**src/rtl/static_group_responder.sv**
```systemverilog
// Group-side endpoint of the static configuration bus: a local bank of
// 32-bit configuration words, plus optional serialization over the group scan chain.
module static_group_responder #(
    parameter logic [1:0]  GROUP_ID  = 2'b00,
    parameter int unsigned DEPTH     = 8,
    parameter int unsigned SHIFT_LEN = 32
) (
    input  logic                  clk,
    input  logic                  rst_n,
    input  logic                  scan_id,
    input  logic                  static_wen,
    input  logic                  static_ren,
    input  logic [19:0]           static_addr,
    input  logic [31:0]           static_wdata,
    output logic [31:0]           static_rdata,
    output logic                  static_ready,
    output logic                  scan_en,
    output logic                  scan_out,
    input  logic                  scan_in,
    output logic [DEPTH*32-1:0]   cfg_words
);

    localparam int unsigned AW    = (DEPTH > 1) ? $clog2(DEPTH) : 1;
    localparam int unsigned CNT_W = (SHIFT_LEN > 1) ? $clog2(SHIFT_LEN) : 1;
    localparam logic [CNT_W-1:0] CNT_LAST = CNT_W'(SHIFT_LEN - 1);

    typedef enum logic [1:0] {
        IDLE    = 2'd0,
        SHIFT   = 2'd1,
        ACK     = 2'd2,
        RELEASE = 2'd3
    } state_t;

    state_t           state;
    logic [31:0]      bank [DEPTH];
    logic [31:0]      shifter;
    logic [31:0]      wdata_q;
    logic             is_write;
    logic [CNT_W-1:0] cnt;

    logic [17:0]   idx_c;
    logic [AW-1:0] widx_c;
    logic          in_range_c;
    logic          req_c;
    logic [31:0]   shifted_c;
    logic [31:0]   reg_rd_c;

    // Request decode and next shifter value
    always_comb begin
        idx_c      = static_addr[17:0];
        widx_c     = idx_c[AW-1:0];
        in_range_c = (idx_c < 18'(DEPTH));
        req_c      = (static_wen | static_ren) && (static_addr[19:18] == GROUP_ID);
        shifted_c  = {scan_in, shifter[31:1]};
        reg_rd_c   = '0;
        if (in_range_c) begin
            reg_rd_c = static_wen ? static_wdata : bank[widx_c];
        end
    end

    always_ff @(posedge clk) begin
        if (!rst_n) begin
            state        <= IDLE;
            static_rdata <= '0;
            static_ready <= 1'b0;
            scan_en      <= 1'b0;
            scan_out     <= 1'b0;
            shifter      <= '0;
            wdata_q      <= '0;
            is_write     <= 1'b0;
            cnt          <= '0;
            for (int i = 0; i < DEPTH; i++) begin
                bank[AW'(i)] <= '0;
            end
        end else begin
            case (state)
                IDLE: begin
                    if (req_c) begin
                        if (static_wen && in_range_c) begin
                            bank[widx_c] <= static_wdata;
                        end
                        wdata_q  <= static_wdata;
                        is_write <= static_wen;
                        if (scan_id) begin
                            shifter  <= static_wen ? static_wdata : 32'h0;
                            scan_out <= static_wen & static_wdata[0];
                            scan_en  <= 1'b1;
                            cnt      <= '0;
                            state    <= SHIFT;
                        end else begin
                            // A pure write leaves rdata alone; wen+ren reports the post-write word
                            if (static_ren) begin
                                static_rdata <= reg_rd_c;
                            end
                            static_ready <= 1'b1;
                            state        <= ACK;
                        end
                    end
                end
                SHIFT: begin
                    shifter <= shifted_c;
                    cnt     <= cnt + CNT_W'(1);
                    if (cnt == CNT_LAST) begin
                        scan_en      <= 1'b0;
                        scan_out     <= 1'b0;
                        static_ready <= 1'b1;
                        static_rdata <= is_write ? wdata_q : shifted_c;
                        state        <= ACK;
                    end else begin
                        scan_out <= shifted_c[0];
                    end
                end
                ACK: begin
                    static_ready <= 1'b0;
                    state        <= RELEASE;
                end
                RELEASE: begin
                    // Hold off until the requester drops, so a held request fires once
                    if (!static_wen && !static_ren) begin
                        state <= IDLE;
                    end
                end
                default: state <= IDLE;
            endcase
        end
    end

    genvar g;
    generate
        for (g = 0; g < DEPTH; g++) begin : g_flat
            assign cfg_words[32*g +: 32] = bank[g];
        end
    endgenerate

endmodule

```
**config.mk**
```make
export PLATFORM = asap7
export DESIGN_NAME = static_group_responder
export DESIGN_NICKNAME = d
export VERILOG_FILES = /design/src/rtl/static_group_responder.sv
export SDC_FILE = /design/constraint.sdc
export NUM_CORES = 1
export LEC_CHECK = 0
export ABC_AREA = 1
export CAP_MARGIN = 20
export CELL_PAD_IN_SITES_DETAIL_PLACEMENT = 0
export CELL_PAD_IN_SITES_GLOBAL_PLACEMENT = 1
export CORE_MARGIN = 1
export CORE_UTILIZATION = 46
export CORNER = TC
export DETAILED_ROUTE_END_ITERATION = 10
export DONT_BUFFER_PORTS = 1
export PLACE_DENSITY = 0.82
export RECOVER_POWER = 25
export SKIP_CTS_REPAIR_TIMING = 1
export SYNTH_ARGS = -nofsm -noshare
export SYNTH_HDL_FRONTEND = slang
export SYNTH_SLANG_ARGS = --single-unit
export TNS_END_PERCENT = 10
```
**constraint.sdc**
```tcl
# times in ps, capacitances in fF
create_clock -name clk -period 300 [get_ports clk]
set_clock_uncertainty 20 [all_clocks]
set_input_delay 60 -clock clk [delete_from_list [all_inputs] [get_ports clk]]
set_output_delay 60 -clock clk [all_outputs]
set_load 0.5 [all_outputs]
```
## After elaboration in Yosys (flattened, before gate mapping)

Memories as Yosys holds them, arrays and structs flattened.
Cells that the tools add are included.

| storage, ports and cells | value |
|---|---|
| flip-flop bits (word level) | 107 |
| latch bits | 0 |
| RAM bits | 256 |
| ROM bits | 0 |
| input port bits | 58 |
| output and inout bits | 291 |
| logic and storage cells | 81 |
| memories | 1 |

Memory list:

| name | words | width | rd ports | clocked after memory_dff | wr ports | RTL line | source |
|---|---|---|---|---|---|---|---|
| bank | 8 | 32 | 9 | 0 | 4 | 35 | `logic [31:0] bank [DEPTH];` |

| operators by class | value |
|---|---|
| add/subtract/negate cells | 1 |
| multiply operators | 0 |
| div/mod/pow operators | 0 |
| magnitude comparators | 1 |
| equality and inequality tests | 10 |
| shift operators | 0 |
| multiplexer cells | 41 |
| bitwise operators | 2 |
| reductions and logical operators | 16 |

Operator list:

| operator | count |
|---|---|
| 32-bit 2-to-1 mux | 11 |
| 32-bit case mux with 2 select lines | 2 |
| 32-bit OR reduction | 1 |
| 18-bit by 4-bit < comparator with 1-bit output, second input constant | 1 |
| 1-bit 2-to-1 mux | 16 |
| 2-bit inequality test, second input constant | 6 |
| 5-bit 2-to-1 mux | 2 |
| 5-bit case mux with 2 select lines | 1 |
| 2-bit 2-to-1 mux | 4 |
| 2-bit case mux with 4 select lines | 1 |
| 4-bit AND reduction | 2 |
| 3-bit AND reduction | 2 |
| 5-bit by 1-bit adder with 5-bit output, second input constant | 1 |
| 5-bit == test, second input constant | 1 |
| 5-bit AND reduction | 1 |
| 2-bit == test, second input constant | 2 |
| 2-bit logical NOT | 2 |
| 1-bit case mux with 2 select lines | 2 |
| 1-bit logical AND | 3 |
| 3-bit 2-to-1 mux | 1 |
| 1-bit case mux with 3 select lines | 1 |
| 3-bit nonzero test | 1 |
| 2-bit by 1-bit == test with 1-bit output, second input constant | 1 |
| 1-bit logical NOT | 2 |
| other kinds (4) | 4 |

## Depth between registers and ports, before layout

Gate-level depths: netlist of the first run.

| depth | value |
|---|---|
| depth in word-level cells | 9 |
| mapped depth | 10 |

## Worst setup path after synthesis of the first run

No wires, ideal clock.

| timing | value |
|---|---|
| kind | register to register |
| from | register state[0] |
| to | register static_rdata[0] |
| library setup time | 20.9 ps |
| data arrival time | 252.8 ps |
| path slack | 6.4 ps |
| stages on the path, launching flop included | 9 |
| cells stage by stage | DFFHQNx1 -> INVx1 -> AO21x1 -> NAND2x1 -> AOI211x1 -> BUFx4f -> BUFx6f -> OAI21x1 -> AOI21x1 |

| between the ends | value |
|---|---|
| word-level cells in the longest chain between the ends | 3 |

Ends and longest elaborated chain:

| element | RTL line | source |
|---|---|---|
| start, declared | 34 | `state_t state;` |
| start signal, assigned | 63 | `state <= IDLE;` |
| start signal, assigned | 89 | `state <= SHIFT;` |
| start signal, assigned | 96 | `state <= ACK;` |
| 2-bit by 1-bit == test with 1-bit output / 2-bit logical NOT (equally long branches) | 76 | `case (state)` |
| 2-bit inequality test (no source line) / 2-bit nonzero test (equally long branches) | - |  |
| 5-bit AND reduction (no source line) | - |  |
| end signal, assigned | 93 | `static_rdata <= reg_rd_c;` |
| end signal, assigned | 107 | `static_rdata <= is_write ? wdata_q : shifted_c;` |
| end, declared | 15 | `output logic [31:0] static_rdata,` |

Several ways; a longest one is shown, not always the timed one.
A chain may end at the register's enable or synchronous reset.

==> results of run 1 <==
## worst max-delay path, stage by stage, from the launching register on
cell                  delay, ps
DFFHQNx1_ASAP7_75t_R         61
AND2x4_ASAP7_75t_R           31
NAND3x2_ASAP7_75t_R          18
NOR2x2_ASAP7_75t_R           28
BUFx6f_ASAP7_75t_R           30
AO21x2_ASAP7_75t_R           29
BUFx6f_ASAP7_75t_R           23
OAI21x1_ASAP7_75t_R          21
## layout by cell type, fill, tap and decap left out, types with 4 or more instances in the layout
cell and instances:
BUFx16f_ASAP7_75t_R 18, OAI21x1_ASAP7_75t_R 372, NAND3x1_ASAP7_75t_R 210, BUFx10_ASAP7_75t_R 6
OA211x2_ASAP7_75t_R 56, INVx1_ASAP7_75t_R 321, INVx3_ASAP7_75t_R 6, BUFx3_ASAP7_75t_R 68
NAND2x1_ASAP7_75t_R 396, AOI21x1_ASAP7_75t_R 222, BUFx4f_ASAP7_75t_R 5, BUFx8_ASAP7_75t_R 5
BUFx12f_ASAP7_75t_R 7, AO21x2_ASAP7_75t_R 4, AND2x2_ASAP7_75t_R 40, DFFHQNx1_ASAP7_75t_R 361
AND3x1_ASAP7_75t_R 30, AO21x1_ASAP7_75t_R 87, OA21x2_ASAP7_75t_R 5, AOI211x1_ASAP7_75t_R 14
AND2x4_ASAP7_75t_R 4, NOR2x1_ASAP7_75t_R 54, BUFx6f_ASAP7_75t_R 68, BUFx2_ASAP7_75t_R 96
NAND3x2_ASAP7_75t_R 12
## sequential cells by signal, summed over array words and instances, names as in the netlist, 2 cells and up
name	flops
shifter	31
wdata_q	32
bank	256
state	2
cnt	5
static_rdata	32
## per-stage QoR
step | setup TNS (ps) | area [sq um]
after detailed placement | -9208 | 316.8
after floorplan | 0 | 314.6
after global placement | -10960 | 316.8
after global routing | -1023 | 334.1
final | -16.48 | 334.1
after CTS | -2503 | 325.6
## per-layer routing
metal  up-vias  track usage  wire length (um)
M7           -            0                 0
M2       12180       0.2859              3098
M6           0            0                 0
M3        1495       0.2357              3936
M1        7916            -                 -
M4         259      0.05325              1135
M5           0      0.02817               317
## worst max path at each step
stage                            endpoint  cells past startpoint  slack, ps
after floorplan           static_rdata[0]                      8          6
after global placement        bank[4][11]                      8        -48
after detailed placement      bank[4][16]                      8        -43
after CTS                     bank[7][19]                      8        -20
after global routing          bank[0][16]                      7        -11
final                         bank[0][16]                      7         -3
## cell type report
class	count	area, sq um	share of cell area
multi-input cells	1516	171.4	0.5132
well taps	241	7.028	0.02104
flip-flops and latches	362	105.6	0.3160
inverters	327	14.48	0.04334
clock inverters	8	0.9769	0.002924
clock buffers	30	7.859	0.02352
repair buffers	247	26.71	0.07996
## cell families (layout without fill, tap and decap cells)
kind of cell / after synthesis / after routing / synth area share
flip-flops: 362 / 362 / 0.3355
AO/OA/AOI/OAI: 761 / 761 / 0.2761
buffers and inverters: 556 / 612 / 0.1203
AND/OR/NAND/NOR: 755 / 755 / 0.2680
## power groups by stage
stage          clock network [mW]  logic [mW]  registers, mW
2_1_floorplan                   0       0.376           1.56
3_3_place_gp                    0       0.345           1.56
3_5_place_dp                    0       0.348           1.56
4_1_cts                      1.10       0.349           1.51
5_1_grt                      1.14       0.453           1.51
6_report                     1.09       0.435           1.51
## Yosys cell counts, types with 11 or more instances
cell type,count,area (sq um)
NOR2x1_ASAP7_75t_R,54,4.724
OAI21x1_ASAP7_75t_R,372,43.39
BUFx6f_ASAP7_75t_R,11,1.604
AOI21x1_ASAP7_75t_R,222,25.89
BUFx2_ASAP7_75t_R,132,9.623
AND3x1_ASAP7_75t_R,30,2.624
DFFHQNx1_ASAP7_75t_R,362,105.6
BUFx4_ASAP7_75t_R,12,1.225
BUFx3_ASAP7_75t_R,39,3.412
AO21x1_ASAP7_75t_R,91,7.961
OA211x2_ASAP7_75t_R,56,6.532
AOI211x1_ASAP7_75t_R,14,2.449
NAND3x1_ASAP7_75t_R,211,33.84
BUFx12f_ASAP7_75t_R,24,6.299
INVx1_ASAP7_75t_R,322,14.08
NAND3x2_ASAP7_75t_R,11,3.208
AND2x2_ASAP7_75t_R,40,3.499
NAND2x1_ASAP7_75t_R,396,34.64
==> impl_summary.txt, run 1 <==
----------------------------------------------------
[Outcome]
  Run status ... finished with violations
  Violations in the final reports ... negative hold slack, max-slew violations, negative setup slack

[Die]
  Starting utilization of the core area ... 0.4654
  Area of the placeable core ... 676.0 sq um
  Site Rows ... between 90 and 100
  Overall die area ... between 700 and 800 sq um
  I/O pin count ... around 350
  Die span in x ... ~28 um
  Die span in y ... around 28 um

[Timing]
  RSZ-0062 raised after global routing ... yes
  Pin slew with the least headroom to its limit ... 357.9 ps
  Fmax ... roughly 3300 MHz
  Slew headroom ... -0.1184
  Final worst hold slack ... -33.19 ps
  Final Max Slew Viols ... 30
  Setup slack after layout ... -2.772 ps
  Number of setup violations in the final report ... 14
  Hold Violations, Final ... 33
  Post-layout minimum cycle time ... slightly above 300 ps
  Post-route clock period utilization ... 1.009

[Route]
  Detailed Route Iter0 Violations ... between 300 and 400
  Pre-antenna DRT Iters ... 6
  Antenna Nets Post-Route ... 0
  Post-detailed-route via-to-cell ratio ... ~8
  Final wirelength ... 8.488 mm
  Residual DRC count ... 0
  Total via count in the routed design ... ~22000
  Average wire length per cell after detail routing ... between 3 and 4 um

[Yosys]
  Async set-reset flop share out of synthesis ... 0
  Synthesized area per cell ... between 0.1 and 0.15 sq um
  Post-Syn Area ... 314.6 sq um
  Dominant register cell in the synthesized netlist ... DFFHQNx1_ASAP7_75t_R
  Register bit total from synthesis ... roughly 360
  Number of nets produced by synthesis ... roughly 2500
  Number of instances in the synthesized netlist ... approximately 2400
  Number of distinct standard cells referenced by the synthesized netlist ... 30
  Syn. warnings ... 2
  Sequential element share of the synthesized area ... 0.3355

[CTS]
  Clock latency reported for the late side of the worst-skew pair ... between 90 and 100 ps
  CTS Root Buffer Type ... BUFx8_ASAP7_75t_R
  Clock slew at the register clock pins of the worst setup and hold paths ... 18 ps
  Number of H-tree branching levels ... 1
  Sinks on Clock Net ... between 300 and 400
  Maximum buffer depth of the clock tree ... 3
  CTS Buf Count ... 21
  Clock tree from TritonCTS ... built

[Hold path]
  Worst Hold Launch ... rst_n
  Hold path depth ... 2
  WHS Endpoint ... cnt[2]
  Kind of path behind the tightest hold check ... primary input to flip-flop

[Power and ir drop]
  Logic pwr share ... 0.143
  Share of total power in the clock network ... 0.360
  Peak supply drop ... about 5000 uV
  Internal power of the cells ... 2.200 mW
  Portion of total power attributed to sequential cells ... 0.497
  Psw ... roughly 0.84 mW
  Fraction of power spent switching nets ... 0.2759
  Post-layout total power ... just over 3 mW
  Reported leakage power ... between 300 and 400 nW
  PD cells ... between 9000 and 10000 nW/um^2

[Setup path]
  Data required time of the critical path ... roughly 350 ps
  Type of the worst setup path ... flip-flop to flip-flop
  Worst EP arrival ... approximately 360 ps
  Cells on worst reg2reg path ... 7
  Crit path launch type ... flip-flop
  Critical path endpoint category ... flip-flop
  Launch point of the worst path ... state[1]
  Worst flop-to-flop path endpoint ... bank[0][16]
  Startpoint of the worst register-to-register path ... state[1]
  FF-to-FF setup slack ... -3 ps
  Crit path max fanout ... 15

[Cells and area]
  Inserted Diodes ... 0
  Area Overhead vs Synth ... 6.177%
  Number of nets in the layout ... approximately 2500
  Fraction of final layout cells with drive strength greater than 1 ... 0.1687
  Final standard cell count with taps included and fillers excluded ... around 2700
  Fillers ... approximately 3500
  Final design utilization ... 0.4941

[Placed design]
  Pre-CTS setup slack ... -43.41 ps
  Weighted congestion reported at the end of routability-driven placement ... between 0.6 and 0.7
  Total half-perimeter wirelength after legalization and detailed placement ... roughly 6.4 mm
  Post-Place Cells ... between 2000 and 3000
  I/O Buffers ... 0

[Global routing]
  Vias in the first global route ... around 19000
  GRT Resource Usage Total ... 0.1229
  Global-route wire length before repair ... approximately 12 mm
  Largest net degree at the start of global routing ... ~130
  Overflow left after global routing ... 0

[Run]
  Max cap viols ... 0

----------------------------------------------------
No activity file was read; power rests on OpenSTA's default activity.
==> inputs of run 2 (changes only) <==
CORE_MARGIN = 2   (was 1)
HOLD_SLACK_MARGIN = 3.0   (was unset)
==> run 2 against run 1 <==
Effect of this change: cell count fell by 0.92%; first-iteration DRC count shrank 22%; setup slack worse by 10 ps; clock-buffer cell count rose by 4; sequential power about the same; power rose by 1.1%; worst hold slack improved by 36 ps; the run ends with negative setup slack unresolved; clock power increased by 4%; final area shrank 0.40%.
==> impl_summary.txt, run 2 (synthesis results as in run 1) <==
----------------------------------------------------
[Die]
  Die span in y ... 30.15 um (was 28.15 um)
  Site Rows ... 96 (unchanged)
  I/O pin count ... 349 (unchanged)
  Overall die area ... 909.1 sq um (was 792.5 sq um)
  Area of the placeable core ... 676.0 sq um (unchanged)
  Die span in x ... 30.15 um (was 28.15 um)
  Starting utilization of the core area ... 0.4654 (unchanged)

[Global routing]
  Largest net degree at the start of global routing ... 134 (unchanged)
  Global-route wire length before repair ... 12.40 mm (was 12.06 mm)
  Vias in the first global route ... 18890 (was 18940)
  Overflow left after global routing ... 0 (unchanged)
  GRT Resource Usage Total ... 0.1117 (was 0.1229)

[Outcome]
  Run status ... finished with violations (unchanged)
  Violations in the final reports ... negative setup slack (was negative hold slack, max-slew violations, negative setup slack)

[Setup path]
  Worst flop-to-flop path endpoint ... bank[3][17] (was bank[0][16])
  FF-to-FF setup slack ... -13 ps (was -3 ps)
  Ordered list of cells on the worst path ... AND2x4 -> NAND3x2 -> NOR2x2 -> BUFx6f -> AO21x2 -> BUFx6f -> OAI21x1 (unchanged)
  Type of the worst setup path ... flip-flop to flip-flop (unchanged)
  Number of buffers and inverters on the critical path ... 2 (unchanged)
  Data required time of the critical path ... 355 ps (about the same)
  Critical path endpoint category ... flip-flop (unchanged)
  Stage delay of the slowest cell on the critical path ... 61 ps (about the same)
  Crit path launch type ... flip-flop (unchanged)
  Crit path max fanout ... 9 (was 15)
  Cell type group with the largest total delay on the critical path ... simple AND/OR/NAND/NOR gates (unchanged)
  Launch point of the worst path ... state[0] (was state[1])
  Count of cell instances traversed by the critical path ... 7 (unchanged)
  Cells on worst reg2reg path ... 7 (unchanged)
  Startpoint of the worst register-to-register path ... state[0] (was state[1])
  Cell mode on critical path ... BUFx6f_ASAP7_75t_R (unchanged)
  Slowest stage cell, crit path ... DFFHQNx1_ASAP7_75t_R (unchanged)
  Worst EP arrival ... 368 ps (was 358 ps)

[Cells and area]
  Final design utilization ... 0.4922 (was 0.4941)
  Total non-filler cell area in the finished layout ... 332.7 sq um (was 334.1 sq um)
  Inserted Diodes ... 0 (unchanged)
  Number of nets in the layout ... 2509 (was 2533)
  Most frequent standard cell in the layout excluding fill and tap cells ... NAND2x1_ASAP7_75t_R (unchanged)
  Final standard cell count with taps included and fillers excluded ... 2706 (was 2731)
  Fraction of final layout cells with drive strength greater than 1 ... 0.1619 (was 0.1687)
  Flip-flop count of the largest register, all copies and words added ... 256 (unchanged)
  Highest-count cells in the layout ignoring fill and taps ... NAND2x1_ASAP7_75t_R (396), OAI21x1_ASAP7_75t_R (372), DFFHQNx1_ASAP7_75t_R (362), INVx1_ASAP7_75t_R (319), AOI21x1_ASAP7_75t_R (222) (was NAND2x1_ASAP7_75t_R (396), OAI21x1_ASAP7_75t_R (372), DFFHQNx1_ASAP7_75t_R (361), INVx1_ASAP7_75t_R (321), AOI21x1_ASAP7_75t_R (222))
  Biggest regs ... bank x256, static_rdata x32, wdata_q x32 (unchanged)
  Area Overhead vs Synth ... 5.751% (was 6.177%)
  Register bank with the most flops ... bank (unchanged)

[Timing]
  Post-layout minimum cycle time ... 312.7 ps (was 302.8 ps)
  Slew headroom ... 0.2087 (was -0.1184)
  Fmax ... 3198 MHz (was 3303 MHz)
  Hold Violations, Final ... 0 (was 33)
  Post-route clock period utilization ... 1.042 (was 1.009)
  Number of setup violations in the final report ... 167 (was 14)
  RSZ-0062 raised after global routing ... yes (unchanged)
  Final worst hold slack ... 2.399 ps (was -33.19 ps)
  Post-route setup TNS ... -891.6 ps (was -16.48 ps)
  Setup slack after layout ... -12.74 ps (was -2.772 ps)
  Pin slew with the least headroom to its limit ... 253.2 ps (was 357.9 ps)
  Final Max Slew Viols ... 0 (was 30)

[CTS]
  Sinks on Clock Net ... 362 (unchanged)
  Number of H-tree branching levels ... 1 (unchanged)
  Clock tree from TritonCTS ... built (unchanged)
  CTS Buf Count ... 21 (unchanged)
  Clock slew at the register clock pins of the worst setup and hold paths ... 19 ps (was 18 ps)
  CTS Root Buffer Type ... BUFx8_ASAP7_75t_R (unchanged)
  Clock latency reported for the late side of the worst-skew pair ... 95 ps (was 94 ps)
  Maximum buffer depth of the clock tree ... 3 (unchanged)

[Hold path]
  Hold path depth ... 5 (was 2)
  Worst Hold Launch ... scan_id (was rst_n)
  Kind of path behind the tightest hold check ... primary input to flip-flop (unchanged)
  WHS Endpoint ... scan_out (was cnt[2])

[Placed design]
  Cell area after placement ... 315.4 sq um (was 316.8 sq um)
  I/O Buffers ... 0 (unchanged)
  Weighted congestion reported at the end of routability-driven placement ... 0.6020 (was 0.6244)
  Total half-perimeter wirelength after legalization and detailed placement ... 6.718 mm (was 6.409 mm)
  Post-Place Cells ... 2583 (was 2597)
  Pre-CTS setup slack ... -67.65 ps (was -43.41 ps)

[Power and ir drop]
  Reported leakage power ... 306.8 nW (was 310.8 nW)
  PD cells ... 9236 nW/um^2 (was 9098 nW/um^2)
  Post-layout total power ... 3.073 mW (was 3.039 mW)
  Peak supply drop ... 4401 uV (was 5021 uV)

[Route]
  Post-detailed-route via-to-cell ratio ... 8.007 (was 8.000)
  Antenna Nets Post-Route ... 0 (unchanged)
  Routed M2 length ... 3.026 mm (was 3.098 mm)
  M4 WL post-DR ... 1.336 mm (was 1.135 mm)
  Detailed Route Iter0 Violations ... 303 (was 386)
  Total via count in the routed design ... 21670 (was 21850)
  Wire length on M3 ... 4.076 mm (was 3.936 mm)
  Residual DRC count ... 0 (unchanged)
  Average wire length per cell after detail routing ... 3.277 um (was 3.108 um)
  Final wirelength ... 8.868 mm (was 8.488 mm)
  Pre-antenna DRT Iters ... 4 (was 6)

[Run]
  Max cap viols ... 0 (unchanged)

----------------------------------------------------
[run 2: changes by cell type in the layout (fill, tap and decap cells not counted), sizes merged]
cell / delta
BUF: -21
CKINVDC: -1
NOR2: +1
INV: -4
[run 2: cell type report]
cell class,count,area [sq um]
inverter,327,14.54
timing repair buffer,222,24.57
tap,241,7.028
fill,3406,343.3
clock inverter,3,0.3208
sequential,362,105.6
clock buffer,34,8.631
multi-input combinational,1517,172.1
[run 2: routing by layer]
metal / up-vias / track usage
M7: - / 0
M6: 0 / 0
M5: 4 / 0.03232
M4: 282 / 0.06098
M3: 1517 / 0.2158
M2: 12000 / 0.2388
M1: 7865 / -
[run 2: worst max-delay path by stage]
stage,end,slack [ps]
2_1_floorplan,static_rdata[0],6
3_3_place_gp,bank[1][3],-56
3_5_place_dp,bank[4][7],-68
4_1_cts,bank[1][6],-7
5_1_grt,bank[7][10],-17
6_report,bank[3][17],-13
[run 2: power breakdown]
group          leakage (nW)  total (mW)  switching (mW)  internal (mW)
Clock                  13.7        1.13           0.521          0.605
Sequential             78.7        1.51          0.0242           1.49
Combinational           214       0.437           0.285          0.151
[run 2: worst reg2reg max path: stages, from the launching register on]
cell and delay (ps):
DFFHQNx1_ASAP7_75t_R 61, AND2x4_ASAP7_75t_R 32, NAND3x2_ASAP7_75t_R 28, NOR2x2_ASAP7_75t_R 32, BUFx6f_ASAP7_75t_R 33, AO21x2_ASAP7_75t_R 34, BUFx6f_ASAP7_75t_R 26, OAI21x1_ASAP7_75t_R 27
==> inputs of run 3 (changes only) <==
CORE_UTILIZATION = 40   (was 46)
PLACE_DENSITY = 0.74   (was 0.82)
==> run 3 against run 2 <==
Effect of this change: the flow finishes with violations (max-slew violations, negative setup slack); register-to-register slack worse by 2 ps; critical endpoint is now bank[2][20]; clock-buffer cell count is 3 lower; clock power is 9% higher; first-iteration DRC count is 4.6% higher.
==> impl_summary.txt, run 3 (synthesis results as in run 1) <==
----------------------------------------------------
[Setup path]
  Crit path launch type ... flip-flop (unchanged)
  Crit path max fanout ... 23 (was 9)
  Cells on worst reg2reg path ... 8 (was 7)
  Worst flop-to-flop path endpoint ... bank[2][20] (was bank[3][17])
  FF-to-FF setup slack ... -15 ps (was -13 ps)
  Type of the worst setup path ... flip-flop to flip-flop (unchanged)
  Capturing instance or port of the critical path ... bank[2][20] (was bank[3][17])
  Critical path endpoint category ... flip-flop (unchanged)
  Launch point of the worst path ... state[1] (was state[0])
  Worst EP arrival ... 379 ps (was 368 ps)
  Data required time of the critical path ... 364 ps (was 355 ps)
  Startpoint of the worst register-to-register path ... state[1] (was state[0])

[Timing]
  Setup slack after layout ... -15.15 ps (was -12.74 ps)
  RSZ-0062 raised after global routing ... yes (unchanged)
  Post-route clock period utilization ... 1.050 (was 1.042)
  Final worst hold slack ... 5.175 ps (was 2.399 ps)
  Fmax ... 3173 MHz (was 3198 MHz)
  Hold Violations, Final ... 0 (unchanged)
  Final Max Slew Viols ... 51 (was 0)
  Pin slew with the least headroom to its limit ... 381.0 ps (was 253.2 ps)
  Post-layout minimum cycle time ... 315.1 ps (was 312.7 ps)
  Number of setup violations in the final report ... 147 (was 167)
  Post-route setup TNS ... -814.8 ps (was -891.6 ps)
  Slew headroom ... -0.1907 (was 0.2087)

[CTS]
  Number of H-tree branching levels ... 1 (unchanged)
  CTS Root Buffer Type ... BUFx8_ASAP7_75t_R (unchanged)
  Maximum buffer depth of the clock tree ... 3 (unchanged)
  Clock latency reported for the late side of the worst-skew pair ... 99 ps (was 95 ps)
  Clock slew at the register clock pins of the worst setup and hold paths ... 19 ps (about the same)
  CTS Buf Count ... 22 (was 21)
  Clock tree from TritonCTS ... built (unchanged)
  Sinks on Clock Net ... 362 (unchanged)

[Global routing]
  GRT Resource Usage Total ... 0.1013 (was 0.1117)
  Largest net degree at the start of global routing ... 134 (unchanged)
  Vias in the first global route ... 18820 (was 18890)
  Global-route wire length before repair ... 12.73 mm (was 12.40 mm)
  Overflow left after global routing ... 0 (unchanged)

[Run]
  Max cap viols ... 0 (unchanged)

[Cells and area]
  Most frequent standard cell in the layout excluding fill and tap cells ... NAND2x1_ASAP7_75t_R (unchanged)
  Area of all sequential standard cells ... 105.6 sq um (unchanged)
  Fraction of final layout cells with drive strength greater than 1 ... 0.1698 (was 0.1619)
  Inserted Diodes ... 0 (unchanged)
  Area occupied by multi-input gates ... 173.5 sq um (was 172.1 sq um)
  Area Overhead vs Synth ... 7.540% (was 5.751%)
  Final standard cell count with taps included and fillers excluded ... 2732 (was 2706)
  Biggest regs ... bank x256, static_rdata x32, wdata_q x32 (unchanged)
  Register bank with the most flops ... bank (unchanged)
  Number of nets in the layout ... 2516 (was 2509)
  Flip-flop count of the largest register, all copies and words added ... 256 (unchanged)
  Fillers ... 3808 (was 3406)
  Highest-count cells in the layout ignoring fill and taps ... NAND2x1_ASAP7_75t_R (395), OAI21x1_ASAP7_75t_R (372), DFFHQNx1_ASAP7_75t_R (362), INVx1_ASAP7_75t_R (320), AOI21x1_ASAP7_75t_R (222) (was NAND2x1_ASAP7_75t_R (396), OAI21x1_ASAP7_75t_R (372), DFFHQNx1_ASAP7_75t_R (362), INVx1_ASAP7_75t_R (319), AOI21x1_ASAP7_75t_R (222))

[Power and ir drop]
  Reported leakage power ... 314.5 nW (was 306.8 nW)
  Portion of total power attributed to sequential cells ... 0.474 (was 0.492)
  Peak supply drop ... 5791 uV (was 4401 uV)
  Internal power of the cells ... 2.311 mW (was 2.243 mW)
  Psw ... 0.8736 mW (was 0.8297 mW)
  Logic pwr share ... 0.140 (was 0.142)
  PD cells ... 9412 nW/um^2 (was 9236 nW/um^2)
  Fraction of power spent switching nets ... 0.2743 (was 0.2700)
  Share of total power in the clock network ... 0.386 (was 0.366)

[Route]
  Average wire length per cell after detail routing ... 3.375 um (was 3.277 um)
  Post-detailed-route via-to-cell ratio ... 7.958 (was 8.007)
  Pre-antenna DRT Iters ... 4 (unchanged)
  Antenna Nets Post-Route ... 0 (unchanged)
  Detailed Route Iter0 Violations ... 317 (was 303)
  Final wirelength ... 9.221 mm (was 8.868 mm)
  Total via count in the routed design ... 21740 (was 21670)
  Residual DRC count ... 0 (unchanged)

[Die]
  Die span in x ... 32.05 um (was 30.15 um)
  I/O pin count ... 349 (unchanged)
  Area of the placeable core ... 777.9 sq um (was 676.0 sq um)
  Site Rows ... 103 (was 96)
  Die span in y ... 32.05 um (was 30.15 um)
  Starting utilization of the core area ... 0.4044 (was 0.4654)
  Overall die area ... 1027 sq um (was 909.1 sq um)

[Placed design]
  Weighted congestion reported at the end of routability-driven placement ... 0.5994 (was 0.6020)
  I/O Buffers ... 0 (unchanged)
  Post-Place Cells ... 2600 (was 2583)
  Total half-perimeter wirelength after legalization and detailed placement ... 6.950 mm (was 6.718 mm)

[Outcome]
  Violations in the final reports ... max-slew violations, negative setup slack (was negative setup slack)
  Run status ... finished with violations (unchanged)

[Hold path]
  Kind of path behind the tightest hold check ... primary input to flip-flop (unchanged)

----------------------------------------------------
-- run 3: changes by cell type in the layout (fill, tap and decap cells not counted), moves of 3 or more --
| cell | previous run | this run |
|---|---|---|
| NAND3x1_ASAP7_75t_R | 206 | 195 |
| BUFx3_ASAP7_75t_R | 69 | 50 |
| NAND3x2_ASAP7_75t_R | 16 | 27 |
| BUFx6f_ASAP7_75t_R | 66 | 73 |
| BUFx10_ASAP7_75t_R | 5 | 9 |
| BUFx16f_ASAP7_75t_R | 18 | 21 |
| INVx3_ASAP7_75t_R | 2 | 5 |
| BUFx2_ASAP7_75t_R | 75 | 83 |
-- run 3: power groups by stage --
stage	registers (mW)	logic (mW)	clock network [mW]
2_1_floorplan	1.56	0.376	0
3_3_place_gp	1.56	0.353	0
3_5_place_dp	1.56	0.357	0
4_1_cts	1.51	0.357	1.24
5_1_grt	1.51	0.466	1.27
6_report	1.51	0.446	1.23
-- run 3: worst min path at each step --
stage	startpoint	end	cells past startpoint
floorplan	scan_en	scan_en	1
global placement	bank[4][9]	bank[4][9]	1
detailed placement	bank[1][30]	bank[1][30]	1
CTS	static_wdata[2]	bank[4][2]	2
global route	static_wdata[9]	bank[6][9]	3
finish	static_wen	is_write	5
-- run 3: critical path, cell delays in order (launching register included) --
cell and delay [ps]:
DFFHQNx1_ASAP7_75t_R 64, AND2x4_ASAP7_75t_R 31, NAND3x2_ASAP7_75t_R 19, NOR2x2_ASAP7_75t_R 21
BUFx3_ASAP7_75t_R 26, BUFx3_ASAP7_75t_R 24, BUFx10_ASAP7_75t_R 34, NAND3x1_ASAP7_75t_R 28
OAI21x1_ASAP7_75t_R 16
-- run 3: cell type report --
type                            count  area share
Clock inverter                      9    0.003921
Timing Repair Buffer              229     0.07899
Tap cell                          258     0.02224
Sequential cell                   362      0.3120
Clock buffer                       31     0.02715
Multi-Input combinational cell   1516      0.5128
Inverter                          327     0.04296
-- run 3: layer usage --
metal	track usage	wire [um]	vias up
M7	0	1	-
M6	0.001175	12	2
M5	0.02914	447	8
M4	0.04877	1153	273
M3	0.1912	4204	1436
M2	0.2273	3402	12150
M1	-	-	7870
-- run 3: metrics by stage --
step	worst slack, ps	power (mW)	area (sq um)	utilization
6_report	-15.15	3.185	338.3	0.4349
5_1_grt	-18.37	3.249	338.3	0.4349
2_1_floorplan	6.372	1.935	314.6	-
3_3_place_gp	-48.63	1.914	316.8	0.4073
4_1_cts	-7.371	3.106	327.4	0.4208
3_5_place_dp	-49.14	1.917	316.8	0.4073
